==> src/rtl/decodificador_complemento7b_pkg.sv <==
// Shared constants for the 7-bit complement result decoder: widths, FSM
// encoding, shift-step terminal count and seven-segment digit patterns.
package decodificador_complemento7b_pkg;

    localparam int W_OPER = 7;

    typedef enum logic [1:0] {
        ST_IDLE,
        ST_MAG,
        ST_SHIFT,
        ST_DONE
    } estado_t;

    localparam logic [2:0] STEP_LAST = 3'd6;

    // Bit i of each pattern drives segment i (0 = a ... 6 = g), active high.
    localparam logic [6:0] SEG_0 = 7'h3F;
    localparam logic [6:0] SEG_1 = 7'h06;
    localparam logic [6:0] SEG_2 = 7'h5B;
    localparam logic [6:0] SEG_3 = 7'h4F;
    localparam logic [6:0] SEG_4 = 7'h66;
    localparam logic [6:0] SEG_5 = 7'h6D;
    localparam logic [6:0] SEG_6 = 7'h7D;
    localparam logic [6:0] SEG_7 = 7'h07;
    localparam logic [6:0] SEG_8 = 7'h7F;
    localparam logic [6:0] SEG_9 = 7'h6F;
    localparam logic [6:0] SEG_OFF = 7'h00;

    function automatic logic [6:0] seg_pattern(input logic [3:0] digito);
        case (digito)
            4'd0:    return SEG_0;
            4'd1:    return SEG_1;
            4'd2:    return SEG_2;
            4'd3:    return SEG_3;
            4'd4:    return SEG_4;
            4'd5:    return SEG_5;
            4'd6:    return SEG_6;
            4'd7:    return SEG_7;
            4'd8:    return SEG_8;
            4'd9:    return SEG_9;
            default: return SEG_OFF;
        endcase
    endfunction

endpackage

==> src/rtl/decodificador_complemento7b_7seg.sv <==
// BCD digit to active-high seven-segment pattern, index 0 = segment a.
module decodificador_7seg
    import decodificador_complemento7b_pkg::*;
(
    input  logic [3:0] bcd,
    output logic [0:6] seg
);

    logic [6:0] padrao;

    assign padrao = seg_pattern(bcd);

    generate
        for (genvar gi = 0; gi < 7; gi++) begin : g_seg
            assign seg[gi] = padrao[gi];
        end
    endgenerate

endmodule

==> src/rtl/decodificador_complemento7b.sv <==
// Sequential decoder: complement result -> sign/magnitude -> two BCD digits
// by shift-and-add-3, driving the sign and digit seven-segment outputs.
module decodificador_complemento7b
    import decodificador_complemento7b_pkg::*;
#(
    parameter int N = W_OPER
) (
    input  logic         clk,
    input  logic         rst_n,
    input  logic         start,
    input  logic         modo,
    input  logic [0:N-1] valor,
    output logic         busy,
    output logic         done,
    output logic         neg,
    output logic [0:3]   dezena,
    output logic [0:3]   unidade,
    output logic [0:6]   seg_dez,
    output logic [0:6]   seg_uni,
    output logic         seg_sinal
);

    estado_t        state_reg, state_next;
    logic [N-1:0]   valor_num;
    logic [N-1:0]   valor_reg, valor_next;
    logic           modo_reg, modo_next;
    logic [N-1:0]   mag_reg, mag_next;
    logic [3:0]     dez_reg, dez_next;
    logic [3:0]     uni_reg, uni_next;
    logic [2:0]     step_reg, step_next;
    logic           neg_pend_reg, neg_pend_next;
    logic           neg_reg, neg_next;
    logic [3:0]     dez_out_reg, dez_out_next;
    logic [3:0]     uni_out_reg, uni_out_next;

    logic [N-1:0]   mag_calc;
    logic [3:0]     dez_adj, uni_adj;
    logic [N+7:0]   deslocado;

    // Port bit 0 is the LSB; map onto a conventional numeric vector.
    generate
        for (genvar gi = 0; gi < N; gi++) begin : g_valor
            assign valor_num[gi] = valor[gi];
        end
        for (genvar gi = 0; gi < 4; gi++) begin : g_digitos
            assign dezena[gi]  = dez_out_reg[gi];
            assign unidade[gi] = uni_out_reg[gi];
        end
    endgenerate

    // Two's complement of 1000000 wraps back to 1000000, read as unsigned 64.
    assign mag_calc = !valor_reg[N-1] ? valor_reg
                    : (modo_reg ? (~valor_reg + N'(1)) : ~valor_reg);

    assign dez_adj   = (dez_reg >= 4'd5) ? dez_reg + 4'd3 : dez_reg;
    assign uni_adj   = (uni_reg >= 4'd5) ? uni_reg + 4'd3 : uni_reg;
    assign deslocado = {dez_adj, uni_adj, mag_reg} << 1;

    always_ff @(posedge clk or negedge rst_n) begin
        if (!rst_n) begin
            state_reg <= ST_IDLE;
        end else begin
            state_reg <= state_next;
        end
    end

    always_ff @(posedge clk or negedge rst_n) begin
        if (!rst_n) begin
            valor_reg    <= '0;
            modo_reg     <= 1'b0;
            mag_reg      <= '0;
            dez_reg      <= '0;
            uni_reg      <= '0;
            step_reg     <= '0;
            neg_pend_reg <= 1'b0;
            neg_reg      <= 1'b0;
            dez_out_reg  <= '0;
            uni_out_reg  <= '0;
        end else begin
            valor_reg    <= valor_next;
            modo_reg     <= modo_next;
            mag_reg      <= mag_next;
            dez_reg      <= dez_next;
            uni_reg      <= uni_next;
            step_reg     <= step_next;
            neg_pend_reg <= neg_pend_next;
            neg_reg      <= neg_next;
            dez_out_reg  <= dez_out_next;
            uni_out_reg  <= uni_out_next;
        end
    end

    always_comb begin
        state_next    = state_reg;
        valor_next    = valor_reg;
        modo_next     = modo_reg;
        mag_next      = mag_reg;
        dez_next      = dez_reg;
        uni_next      = uni_reg;
        step_next     = step_reg;
        neg_pend_next = neg_pend_reg;
        neg_next      = neg_reg;
        dez_out_next  = dez_out_reg;
        uni_out_next  = uni_out_reg;
        case (state_reg)
            ST_IDLE: begin
                if (start) begin
                    valor_next = valor_num;
                    modo_next  = modo;
                    state_next = ST_MAG;
                end
            end
            ST_MAG: begin
                mag_next      = mag_calc;
                dez_next      = '0;
                uni_next      = '0;
                step_next     = '0;
                neg_pend_next = valor_reg[N-1] && (mag_calc != '0);
                state_next    = ST_SHIFT;
            end
            ST_SHIFT: begin
                mag_next  = deslocado[N-1:0];
                uni_next  = deslocado[N+3:N];
                dez_next  = deslocado[N+7:N+4];
                step_next = step_reg + 3'd1;
                // Results land on the edge entering DONE so they are valid with done.
                if (step_reg == STEP_LAST) begin
                    neg_next     = neg_pend_reg;
                    dez_out_next = deslocado[N+7:N+4];
                    uni_out_next = deslocado[N+3:N];
                    state_next   = ST_DONE;
                end
            end
            ST_DONE: begin
                state_next = ST_IDLE;
            end
            default: begin
                state_next = ST_IDLE;
            end
        endcase
    end

    assign busy      = (state_reg != ST_IDLE);
    assign done      = (state_reg == ST_DONE);
    assign neg       = neg_reg;
    assign seg_sinal = neg_reg;

    decodificador_7seg u_seg_dez (
        .bcd (dez_out_reg),
        .seg (seg_dez)
    );

    decodificador_7seg u_seg_uni (
        .bcd (uni_out_reg),
        .seg (seg_uni)
    );

endmodule

==> config.mk <==
export PLATFORM = asap7
export DESIGN_NAME = decodificador_complemento7b
export DESIGN_NICKNAME = d
export VERILOG_FILES = /design/src/rtl/decodificador_complemento7b_pkg.sv /design/src/rtl/decodificador_complemento7b_7seg.sv /design/src/rtl/decodificador_complemento7b.sv
export SDC_FILE = /design/constraint.sdc
export NUM_CORES = 1
export LEC_CHECK = 0
export BUFFER_PORTS_ARGS = -buffer_cell BUFx2_ASAP7_75t_R
export CAP_MARGIN = 25
export CORE_MARGIN = 1.5
export CORE_UTILIZATION = 42
export CORNER = TC
export CTS_CLUSTER_DIAMETER = 50
export DETAILED_ROUTE_END_ITERATION = 16
export GPL_TIMING_DRIVEN = 1
export HOLD_SLACK_MARGIN = 5.0
export RECOVER_POWER = 25
export SLEW_MARGIN = 0
export SYNTH_ARGS = -nofsm -noshare
export SYNTH_HDL_FRONTEND = slang
export SYNTH_SLANG_ARGS = --single-unit
==> constraint.sdc <==
# times in ps, capacitances in fF
create_clock -name clk -period 610 [get_ports clk]
set_clock_uncertainty 5 [all_clocks]
set_input_delay 183 -clock clk [delete_from_list [all_inputs] [get_ports clk]]
set_output_delay 183 -clock clk [all_outputs]
set_load 3 [all_outputs]
* Word-level counts from Yosys, hierarchy flattened
Memory sizes are Yosys's and may differ from the RTL's. Cells that the tools add are included.
Cells by class: mux-type cells 11, reductions and logical operators 8, bitwise gates (word level) 1, equality and inequality tests 6, $add $sub $neg 4, order comparisons 2
Operators with widths (number):
- 4-bit one-hot mux with 2 select lines | 2
- 7-bit 2-to-1 mux | 2
- 7-bit one-hot mux with 2 select lines | 1
- 4-bit by 3-bit >= comparator with 1-bit output, second input constant | 2
- 2-bit one-hot mux with 4 select lines | 1
- 7-bit by 1-bit adder with 7-bit output, second input constant | 1
- 7-bit NOT | 1
- 7-bit nonzero test | 1
- 3-bit one-hot mux with 2 select lines | 1
- 2-bit AND reduction | 3
- 4-bit by 2-bit adder with 4-bit output, second input constant | 1
- 2-bit == test, second input constant | 2
- 2-bit 2-to-1 mux | 2
- 4-bit 2-to-1 mux | 1
- 2-bit inequality test, second input constant | 2
- 2-bit nonzero test | 2
- 3-bit by 1-bit adder with 3-bit output, second input constant | 1
- 3-bit by 2-bit adder with 3-bit output, second input constant | 1
- 3-bit == test, second input constant | 1
- 3-bit 2-to-1 mux | 1
- 2-bit by 1-bit == test with 1-bit output, second input constant | 1
- 2-bit logical NOT | 1
- 1-bit logical AND | 1
Storage, ports and cells: register bits after elaboration 38, memories kept 2, word-level logic and storage cells 45, memory bits (read-only) 224
Memory list:
- (no name shown) | depth 16, width 7, rd ports 1, clocked after memory_dff 0, wr ports 0, line decodificador_complemento7b_pkg.sv:30 | case (digito)
- (no name shown) | depth 16, width 7, rd ports 1, clocked after memory_dff 0, wr ports 0, line decodificador_complemento7b_pkg.sv:30

* Longest topological paths before layout
Gate-level depths: netlist (run 1).
depth after elaboration 6, mapped depth 6, depth with buffers taken out 5

* Modules after synthesis
From an unflattened synthesis (run 1), not the netlist that was laid out.
Second synthesis, totals: cells, all modules 272, area total of the unflattened synthesis 37.179 sq um
By module, submodules not included:
- decodificador_complemento7b | sequential area each 14.405 sq um, area each 32.309 sq um, cells each 222, instances 1
- decodificador_7seg (u_seg_uni) | sequential area each 0.000 sq um, area each 2.493 sq um, cells each 25, instances 1
- decodificador_7seg (u_seg_dez) | sequential area each 0.000 sq um, area each 2.377 sq um, cells each 25, instances 1

* Least setup slack after synthesis (run 1)
No wires, ideal clock.
kind register -> output, from register uni_out_reg[1], to output seg_uni[3] (netlist bit), data required time 422.0 ps, stages on the path, launching flop included 5, arrival time 194.3 ps, slack 227.7 ps, path buffers 0, cells stage by stage DFFASRHQNx1 INVx1 OR2x2 OA21x2 OA22x2
On the way: word-level cells in the longest chain between the ends 1
RTL lines:
- start, declared | line decodificador_complemento7b.sv:34 | logic [3:0] uni_out_reg, uni_out_next;
- start signal, assigned | line decodificador_complemento7b.sv:89 | uni_out_reg <= uni_out_next;
- memory 16 x 7 bit
- end, declared | line decodificador_complemento7b.sv:19 | output logic [0:6] seg_uni,
No other way between the ends.

* Worst setup path in the final report (run 1)
from register state_reg[1], to output done
On the way: word-level cells in the longest chain between the ends 1
RTL lines:
- start, declared | line decodificador_complemento7b.sv:23 | estado_t state_reg, state_next;
- start signal, assigned | line decodificador_complemento7b.sv:63 | state_reg <= state_next;
- 2-bit == test | line decodificador_complemento7b.sv:144 | assign done = (state_reg == ST_DONE);
- end, declared | line decodificador_complemento7b.sv:14 | output logic done,
No other way between the ends.

==> summary.md, run 1 <==
| Metric | Value |
|---|---|
| Status | `completed` |
| Cts hold-fix bufs | `0` |
| Drt drc | `0` |
| Ant. Diodes | `0` |
| CP Depth | `2` |
| Setup bufs post-CTS | `0` |
| Post-synth top area cell | `DFFASRHQNx1` |
| Crit path max fanout | `22` |
| GRT Total Usage | `0.0523` |
| Num Clock Sinks | `38` |
| Clk buf depth | `2` |
| H-tree levels | `2` |
| Post-Syn Instances | `261` |
| Largest net degree at the start of global routing | `39` |
| Seq/Total Area, Yosys | `0.408` |
| Worst setup EP type | `output port` |
| Die Span X | `12.2 µm` |
| Worst slew pin tran | `176 ps` |
| Final min period | `482 ps` |
| GRT M4 Usage | `0.0149` |
| Fin nets | `335` |
| Post-synthesis compound-gate area fraction | `0.293` |
| CTS tree | `done` |
| Drt via density | `6.34` |
| Sw frac | `0.435` |
| 1st-iter DRT viols | `65` |
| Main area contributors after synthesis | `DFFASRHQNx1 (41%), AO21x1 (9.4%), OA21x2 (6.4%), NAND2x1 (5.7%), NOR2x1 (3.2%)` |
| First drt pass iteration count | `4` |
| Placeable Area | `81.3 µm²` |
| PwrDens | `13000 nW/µm²` |
| Clk pin slew, worst setup/hold paths | `37 ps` |
| DPL Wire Length | `464 µm` |
| Final Hold Fails | `0` |
| CTS buffer count | `5` |
| Sequential share of power | `0.327` |
| Root buf cell | `BUFx2` |
| Xor/xnor cell area share of the yosys netlist | `0.0408` |
| Area grow syn2layout | `16.2%` |
| Max Cap Viol | `0` |
| DR vias | `2479` |
| Hold Crit Depth | `1` |
| First-pass GRT wire length | `1050 µm` |
| Adder-cell share of the synthesized area | `0` |
| Simple-gate share of the synthesized area | `0.186` |
| Hold WC Path Type | `register to register` |
| CP peak stage delay | `135 ps` |
| Share of total power in the clock network | `0.087` |
| Synth unique cells | `30` |
| Net Sw Power | `0.000233 W` |
| Worst Setup Start Kind | `register` |
| Share of the synthesized area in the top cell type | `0.408` |
| Number of synthesized register bits | `38` |
| GR Util M2 | `0.128` |
| RSZ-0062 raised after global routing | `no` |
| CP cell instances | `NOR2x1 > BUFx2` |
| Most frequent cells in the layout | `BUFx2 (41), AO21x1 (38), DFFASRHQNx1 (38), TIEHIx1 (38)` |
| Setup_tns | `0 ps` |
| Die Area | `148 µm²` |
| VDD IR max | `0.00315 V` |
| Combinational share of power | `0.586` |
| R2R depth | `5` |
| Relative slew slack | `0.451` |
| Avg Synthesized Cell Area | `0.135 µm²` |
| GR Util M3 | `0.0975` |
| Crit path buf inv count | `1` |
| YS warnings | `1` |
| Slowest CP cell | `DFFASRHQNx1` |
| P_leak | `26.3 nW` |
| Routability cong. | `0.531` |
| Crit path DAT | `294 ps` |
| Crit Path Class | `register to output port` |
| GR peak layer | `M2` |
| FMAX | `2070 MHz` |
| Setup violators final | `0` |
| Initial core utilization | `0.435` |
| Buffers on Ports | `36` |
| CP Data Required Time | `422 ps` |
| Routed Antenna Nets | `0` |
| Num rows | `33` |
| Overall power | `0.000535 W` |
| Commonest non-fill, non-tap cell in the layout | `BUFx2` |
| Die H | `12.2 µm` |
| Largest family of logic cells by synthesized area | `compound AO/OA/AOI/OAI gates` |
| Worst-Skew Late Latency | `54 ps` |
| Int Pwr | `0.000302 W` |
| Post-CTS Resized | `0` |
| GRT overflow | `0` |
| Slew Limit Fails | `0` |
| Fin crit share | `0.791` |
| WL per Instance | `1.58 µm` |
| Detailed-route wire length | `619 µm` |
| Share of layout cells above drive strength 1 | `0.320` |
| Cell family with most CP delay | `flip-flops` |
| Cell Area, Synth | `35.3 µm²` |
| # IOs | `37` |
| Vias in the first global route | `2246` |
[worst register-to-register path: stages (launching register included)]
cell and delay, ps:
DFFASRHQNx1 135, INVx1 85, NAND2x1 72, NAND2x2 35, OA22x2 36, OAI21x1 8
[Yosys cell counts (all sizes together)]
cell and number:
INV 25, AO21 38, OAI21 5, TIEHI 1, NOR2 13, AOI21 4
AND2 7, OR5 1, DFFASRHQN 38, XNOR2 5, AND3 8, OA22 4
NAND2 24, OR4 2, OAI22 6, OR2 5, AND5 2, BUF 18
AO32 5, OA21 22, AO22 5, AND4 1, OA211 7, XOR2 4
AO31 1, OR3 10
[layer usage]
metal	part of all wire	routed length, µm	vias up
M1	-	-	989
M2	0.43	268	1360
M3	0.46	282	110
M4	0.081	50	20
M5	0.029	18	0
M6	0	0	0
M7	0	0	-
[cell type report]
cell class / instances / area [µm²]
Fill cell: 465 / 40.2
Inverter: 25 / 1.14
Sequential cell: 38 / 14.4
Tap cell: 66 / 1.92
Timing Repair Buffer: 37 / 2.71
Clock buffer: 7 / 0.744
Clock inverter: 1 / 0.0875
Tie cell: 38 / 1.66
Multi-Input combinational cell: 179 / 18.4
[through the flow]
step                area, µm²   util  setup slack [ps]  hold slack, ps  std cells
global route             41.1  0.505               111            54.0        391
finish                   41.1  0.505               128            51.6        391
detailed placement       40.2  0.495               196            54.4        383
floorplan                37.0      -               228            52.4        298
global placement         40.2  0.495               200            54.3        383
CTS                      41.1  0.505               130            52.2        391
[power by group through the flow]
stage / combinational, W / clock, W / sequential [W]
floorplan: 0.000293 / 0 / 0.000148
global placement: 0.000314 / 0 / 0.000178
detailed placement: 0.000315 / 0 / 0.000178
CTS: 0.000316 / 0.0000475 / 0.000175
global route: 0.000330 / 0.0000494 / 0.000180
finish: 0.000313 / 0.0000466 / 0.000175
[worst paths after layout]
check,startpoint,slack [ps],endpoint
setup / recovery,state_reg[1]$_DFFE_PN0P_,128,done
hold / removal,neg_pend_reg$_DFFE_PN0P_,52,neg_pend_reg$_DFFE_PN0P_
setup reg to reg,state_reg[1]$_DFFE_PN0P_,218,mag_reg[5]$_DFFE_PN0P_
hold reg to reg,neg_pend_reg$_DFFE_PN0P_,52,neg_pend_reg$_DFFE_PN0P_
max in group asynchronous,rst_n,412,uni_out_reg[1]$_DFFE_PN0P_
min in group asynchronous,rst_n,148,valor_reg[3]$_DFFE_PN0P_
[cell families after synthesis]
family                 Yosys count
XOR/XNOR                         9
flip-flops                      38
buffers and inverters           43
AND/OR/NAND/NOR                 73
other                            1
AO/OA/AOI/OAI                   97
Note: power is estimated with default switching activity, not from simulation.
==> inputs of run 2 (changes only) <==
--- a/config.mk
+++ b/config.mk
@@ -14,6 +14,7 @@
 export DETAILED_ROUTE_END_ITERATION = 16
 export GPL_TIMING_DRIVEN = 1
 export HOLD_SLACK_MARGIN = 5.0
+export PLACE_DENSITY = 0.65
 export RECOVER_POWER = 25
 export SLEW_MARGIN = 0
 export SYNTH_ARGS = -nofsm -noshare
==> constraint.sdc (replaced) <==
# times in ps, capacitances in fF
create_clock -name clk -period 400 [get_ports clk]
set_clock_uncertainty 5 [all_clocks]
set_input_delay 120 -clock clk [delete_from_list [all_inputs] [get_ports clk]]
set_output_delay 120 -clock clk [all_outputs]
set_load 3 [all_outputs]
==> summary.md, run 2 (synthesis gave the netlist of run 1 again) <==
| Metric | Value |
|---|---|
| Setup violators final | `0 (unchanged)` |
| Commonest non-fill, non-tap cell in the layout | `BUFx2` |
| Worst Setup Start Kind | `register` |
| Die Span X | `12.2 µm (unchanged)` |
| Final min period | `387 ps` |
| Initial core utilization | `0.435 (unchanged)` |
| Largest net degree at the start of global routing | `39 (unchanged)` |
| Die Area | `148 µm² (unchanged)` |
| Fin crit share | `0.967` |
| Drt drc | `0 (unchanged)` |
| H-tree levels | `2 (unchanged)` |
| Clk pin slew, worst setup/hold paths | `39 ps (+2 ps)` |
| Worst setup EP type | `output port` |
| Num rows | `33 (unchanged)` |
| R2R setup slack | `77 ps (-141 ps)` |
| Worst-Skew Late Latency | `54 ps (about the same)` |
| Buffers on Ports | `36 (unchanged)` |
| CP Data Required Time | `275 ps (-147 ps)` |
| PwrDens | `19700 nW/µm² (+51%)` |
| Die H | `12.2 µm (unchanged)` |
| DPL Wire Length | `464 µm (-0.19%)` |
| Filler instances | `467 (+0.43%)` |
| GRT Total Usage | `0.0518 (-0.000563)` |
| End of the worst hold path | `mag_reg[0]$_DFFE_PN0P_` |
| 1st-iter DRT viols | `45 (-31%)` |
| Detailed-route wire length | `637 µm (+2.9%)` |
| Post-CTS Resized | `0 (unchanged)` |
| Share of layout cells above drive strength 1 | `0.350 (+0.0300)` |
| First drt pass iteration count | `2 (-2)` |
| Vias in the first global route | `2245 (-0.045%)` |
| Crit Path Class | `register to output port` |
| Worst hold margin | `53.5 ps (+1.87 ps)` |
| Relative slew slack | `0.469 (+0.0183)` |
| CTS buffer count | `5 (unchanged)` |
| CTS tree | `done` |
| DR vias | `2540 (+2.5%)` |
| VDD IR max | `0.00580 V (+84%)` |
| Worst slew pin tran | `170 ps (-5.87 ps)` |
| Routed Antenna Nets | `0 (unchanged)` |
| Fin nets | `350 (+4.5%)` |
| Core Util, Final | `0.520 (+0.0151)` |
| WL per Instance | `1.57 µm (-0.89%)` |
| Hold Crit Depth | `1 (unchanged)` |
| Slew Limit Fails | `0 (unchanged)` |
| Num Clock Sinks | `38 (unchanged)` |
| Root buf cell | `BUFx2` |
| # IOs | `37 (unchanged)` |
| GRT overflow | `0 (unchanged)` |
| Crit path DAT | `262 ps (-33 ps)` |
| Status | `completed` |
| R2R depth | `5 (unchanged)` |
| Setup_tns | `0 ps (unchanged)` |
| Most frequent cells in the layout | `BUFx2 (41), AO21x1 (38), DFFASRHQNx1 (38), TIEHIx1 (38)` |
| Reg2reg start | `state_reg[1]$_DFFE_PN0P_` |
| RSZ-0062 raised after global routing | `no` |
| Drt via density | `6.26 (-1.3%)` |
| Max Cap Viol | `0 (unchanged)` |
| Clk buf depth | `2 (unchanged)` |
| Final Hold Fails | `0 (unchanged)` |
| FMAX | `2590 MHz` |
| P_leak | `28.3 nW (+7.8%)` |
| Hold Crit Start | `mag_reg[0]$_DFFE_PN0P_` |
| Ant. Diodes | `0 (unchanged)` |
| Reg-to-reg endpoint | `mag_reg[5]$_DFFE_PN0P_` |
| Area grow syn2layout | `19.7%` |
| Hold WC Path Type | `register to register` |
| Routability cong. | `0.512 (-3.7%)` |
| Placeable Area | `81.3 µm² (unchanged)` |
| First-pass GRT wire length | `1040 µm (-1.0%)` |
| Crit path max fanout | `7 (-68%)` |
run 2: changes by cell type in the layout (fill, tap and decap cells not counted):
| cell | change |
|---|---|
| INVx3 | +2 |
| INVx4 | -1 |
| BUFx10 | -1 |
| BUFx6f | +1 |
| BUFx3 | +14 |
run 2: worst max-delay path: stages, from the launching register on:
cell and delay (ps):
DFFASRHQNx1 88, INVx1 24, OR3x1 32, OA21x2 18, OA21x2 23, BUFx2 23
run 2: per-layer routing:
layer | track usage | vias to the layer above | routed length (µm)
M7 | 0 | - | 0
M6 | 0 | 0 | 0
M5 | 0.0140 | 0 | 17
M4 | 0.0168 | 22 | 45
M3 | 0.104 | 91 | 310
M2 | 0.118 | 1408 | 263
M1 | - | 1019 | -
run 2: area by class of cell:
cell class,count,area (µm²),area share
Clock buffer,6,0.539,0.0128
Clock inverter,2,0.146,0.00345
Inverter,25,1.14,0.0269
Multi-Input combinational cell,179,18.4,0.435
Sequential cell,38,14.4,0.341
Tap cell,66,1.92,0.0455
Tie cell,38,1.66,0.0393
Timing Repair Buffer,52,4.08,0.0965
run 2: power by group:
group | switching, W | internal [W]
sequential | 0.0000762 | 0.000175
clock | 0.0000389 | 0.0000232
combinational | 0.000245 | 0.000274
run 2: per-stage QoR:
stage	instance area (µm²)	total power, W	std cells	setup WS, ps
6_report	42.3	0.000832	406	13.3
3_3_place_gp	40.4	0.000750	384	62.4
4_1_cts	41.5	0.000823	397	0.266
2_1_floorplan	37.0	0.000673	298	80.7
3_5_place_dp	40.4	0.000753	384	61.9
5_1_grt	42.3	0.000868	406	1.26
run 2: worst max-delay path by stage:
| stage | start | end | slack (ps) | cells past startpoint |
|---|---|---|---|---|
| detailed placement | dez_out_reg[2]$_DFFE_PN0P_ | seg_dez[0] | 62 | 5 |
| finish | dez_out_reg[3]$_DFFE_PN0P_ | seg_dez[0] | 13 | 5 |
| global placement | dez_out_reg[2]$_DFFE_PN0P_ | seg_dez[3] | 62 | 5 |
| floorplan | uni_out_reg[1]$_DFFE_PN0P_ | seg_uni[3] | 81 | 4 |
| global route | dez_out_reg[1]$_DFFE_PN0P_ | seg_dez[3] | 1 | 5 |
| CTS | dez_out_reg[1]$_DFFE_PN0P_ | seg_dez[3] | 0.3 | 5 |
run 2: timing repair:
item	4_1_cts	5_1_grt
endpoints found under the hold margin	0	0
setup endpoints to repair	3	2
setup buffers	5	9
hold buffers	0	0
pin swaps	0	0
cloned	0	0
==> inputs of run 3 (changes only) <==
--- a/config.mk
+++ b/config.mk
@@ -10,6 +10,7 @@
 export CORE_MARGIN = 1.5
 export CORE_UTILIZATION = 42
 export CORNER = TC
+export CTS_BUF_LIST = BUFx4_ASAP7_75t_R
 export CTS_CLUSTER_DIAMETER = 50
 export DETAILED_ROUTE_END_ITERATION = 16
 export GPL_TIMING_DRIVEN = 1
==> summary.md, run 3 (synthesis gave the netlist of run 1 again) <==
| Metric | Value |
|---|---|
| FMAX | `2540 MHz (-1.9%)` |
| M4 Wirelength | `41 µm (-8.9%)` |
| Num Clock Sinks | `38 (unchanged)` |
| Worst slew pin tran | `170 ps (+0.0167 ps)` |
| WL per Instance | `1.57 µm (+0.13%)` |
| GRT Total Usage | `0.0512 (-0.000563)` |
| PwrDens | `19800 nW/µm² (+0.46%)` |
| Worst-Skew Late Latency | `56 ps (+2 ps)` |
| Slowest CP cell | `DFFASRHQNx1` |
| GR peak layer | `M2` |
| Area grow syn2layout | `18.6%` |
| Clk buf depth | `2 (unchanged)` |
| Share of layout cells above drive strength 1 | `0.343 (-0.00672)` |
| Die H | `12.2 µm (unchanged)` |
| Cell family with most CP delay | `flip-flops` |
| WL M2 | `261 µm (-0.76%)` |
| Routed Antenna Nets | `0 (unchanged)` |
| Overall power | `0.000828 W (-0.48%)` |
| Slew Limit Fails | `0 (unchanged)` |
| DR vias | `2542 (+0.079%)` |
| Filler instances | `471 (+0.86%)` |
| Setup_tns | `0 ps (unchanged)` |
| Buffers on Ports | `36 (unchanged)` |
| Most frequent cells in the layout | `AO21x1 (38), DFFASRHQNx1 (38), TIEHIx1 (38), BUFx2 (36), NAND2x1 (23)` |
| Crit path max fanout | `10 (+3)` |
| Core Util, Final | `0.515 (-0.00484)` |
| Max Cap Viol | `0 (unchanged)` |
| RSZ-0062 raised after global routing | `yes` |
| Num rows | `33 (unchanged)` |
| Die Span X | `12.2 µm (unchanged)` |
| CP cell instances | `NAND2x1 > OR2x2 > OA21x2 > OA22x2 > BUFx2` |
| Cts hold-fix bufs | `0 (unchanged)` |
| R2R setup slack | `84 ps (+7 ps)` |
| P_leak | `27.6 nW (-2.7%)` |
| Hold WC Path Type | `register to register` |
| DPL Wire Length | `464 µm (unchanged)` |
| Routability cong. | `0.512 (unchanged)` |
| Crit Path Class | `register to output port` |
| Clk pin slew, worst setup/hold paths | `24 ps (-15 ps)` |
| Drt via density | `6.34 (+1.3%)` |
| Largest net degree at the start of global routing | `39 (unchanged)` |
| Die Area | `148 µm² (unchanged)` |
| Relative slew slack | `0.469 (about the same)` |
| 1st-iter DRT viols | `72 (+60%)` |
| Final Hold Fails | `0 (unchanged)` |
| First-pass GRT wire length | `1030 µm (-1.1%)` |
| Ant. Diodes | `0 (unchanged)` |
| H-tree levels | `2 (unchanged)` |
| # IOs | `37 (unchanged)` |
| Detailed-route wire length | `630 µm (-1.1%)` |
| Worst Setup Start Kind | `register` |
| Worst setup EP type | `output port` |
| Drt drc | `0 (unchanged)` |
| GRT overflow | `0 (unchanged)` |
| GR Util M3 | `0.104 (unchanged)` |
| Worst hold margin | `54.9 ps (+1.45 ps)` |
| Setup violators final | `0 (unchanged)` |
| Initial core utilization | `0.435 (unchanged)` |
| Placeable Area | `81.3 µm² (unchanged)` |
| Status | `completed` |
| GRT M4 Usage | `0.0168 (unchanged)` |
| CTS buffer count | `5 (unchanged)` |
| Final min period | `394 ps (+7.30 ps)` |
| Root buf cell | `BUFx4` |
| CP Data Required Time | `275 ps (about the same)` |
| VDD IR max | `0.00534 V (-7.9%)` |
| Crit path DAT | `269 ps (+7 ps)` |
| Fin crit share | `0.985 (+0.0182)` |
| Post-route cell area | `41.9 µm² (-0.93%)` |
| Placed cell area | `40.4 µm² (unchanged)` |
| CP peak stage delay | `90 ps (+2 ps)` |
| CTS tree | `done` |
| GR Util M2 | `0.115 (-0.00294)` |
| Vias in the first global route | `2240 (-0.22%)` |
| Crit path buf inv count | `1 (-1)` |
| WL M3 | `310 µm (unchanged)` |
| First drt pass iteration count | `2 (unchanged)` |
| Fin nets | `345 (-1.4%)` |
[run 3: cell count changes in the layout (fill, tap and decap cells not counted), sizes merged]
cell and change:
INV +1, BUF -6
[run 3: worst register-to-register path, stage by stage (launching register included)]
cell,delay [ps]
DFFASRHQNx1,94
INVx1,60
NAND2x1,64
NAND2x2,32
OA22x2,35
OAI21x1,8
[run 3: final timing paths]
path / from / to / cells after the start
setup reg to reg: state_reg[1]$_DFFE_PN0P_ / mag_reg[5]$_DFFE_PN0P_ / 5
max in group asynchronous: rst_n / valor_reg[0]$_DFFE_PN0P_ / 1
hold reg to reg: mag_reg[0]$_DFFE_PN0P_ / mag_reg[0]$_DFFE_PN0P_ / 1
min in group asynchronous: rst_n / uni_out_reg[1]$_DFFE_PN0P_ / 1
setup / recovery: uni_out_reg[3]$_DFFE_PN0P_ / seg_uni[3] / 5
hold / removal: mag_reg[0]$_DFFE_PN0P_ / mag_reg[0]$_DFFE_PN0P_ / 1
[run 3: repair_timing]
item,4_1_cts,5_1_grt
resized for setup,0,1
endpoints found under the setup margin,2,3
setup buffers,3,6
[run 3: power breakdown]
group          internal, W  switching, W   total, W
clock network    0.0000253     0.0000383  0.0000637
registers         0.000175     0.0000807   0.000256
logic             0.000269      0.000240   0.000509
total             0.000470      0.000359   0.000828
[run 3: metal layers]
layer / up-vias / part of all wire
M1: 1009 / -
M2: 1426 / 0.41
M3: 84 / 0.49
M4: 23 / 0.065
M5: 0 / 0.027
M6: 0 / 0
M7: - / 0
[run 3: per-stage QoR]
| step | setup slack, ps | std cells |
|---|---|---|
| final | 6.03 | 401 |
| after global routing | -4.37 | 401 |
| after CTS | 0.302 | 395 |
| after detailed placement | 61.9 | 384 |
| after global placement | 62.4 | 384 |
| after floorplan | 80.7 | 298 |
[run 3: cell type report]
type | count | area [µm²] | share of cell area
flip-flops and latches | 38 | 14.4 | 0.344
tie cells | 38 | 1.66 | 0.0397
clock buffers | 5 | 0.510 | 0.0122
well taps | 66 | 1.92 | 0.0459
multi-input cells | 179 | 18.4 | 0.439
clock inverters | 3 | 0.204 | 0.00487
inverters | 25 | 1.15 | 0.0275
repair buffers | 47 | 3.65 | 0.0870
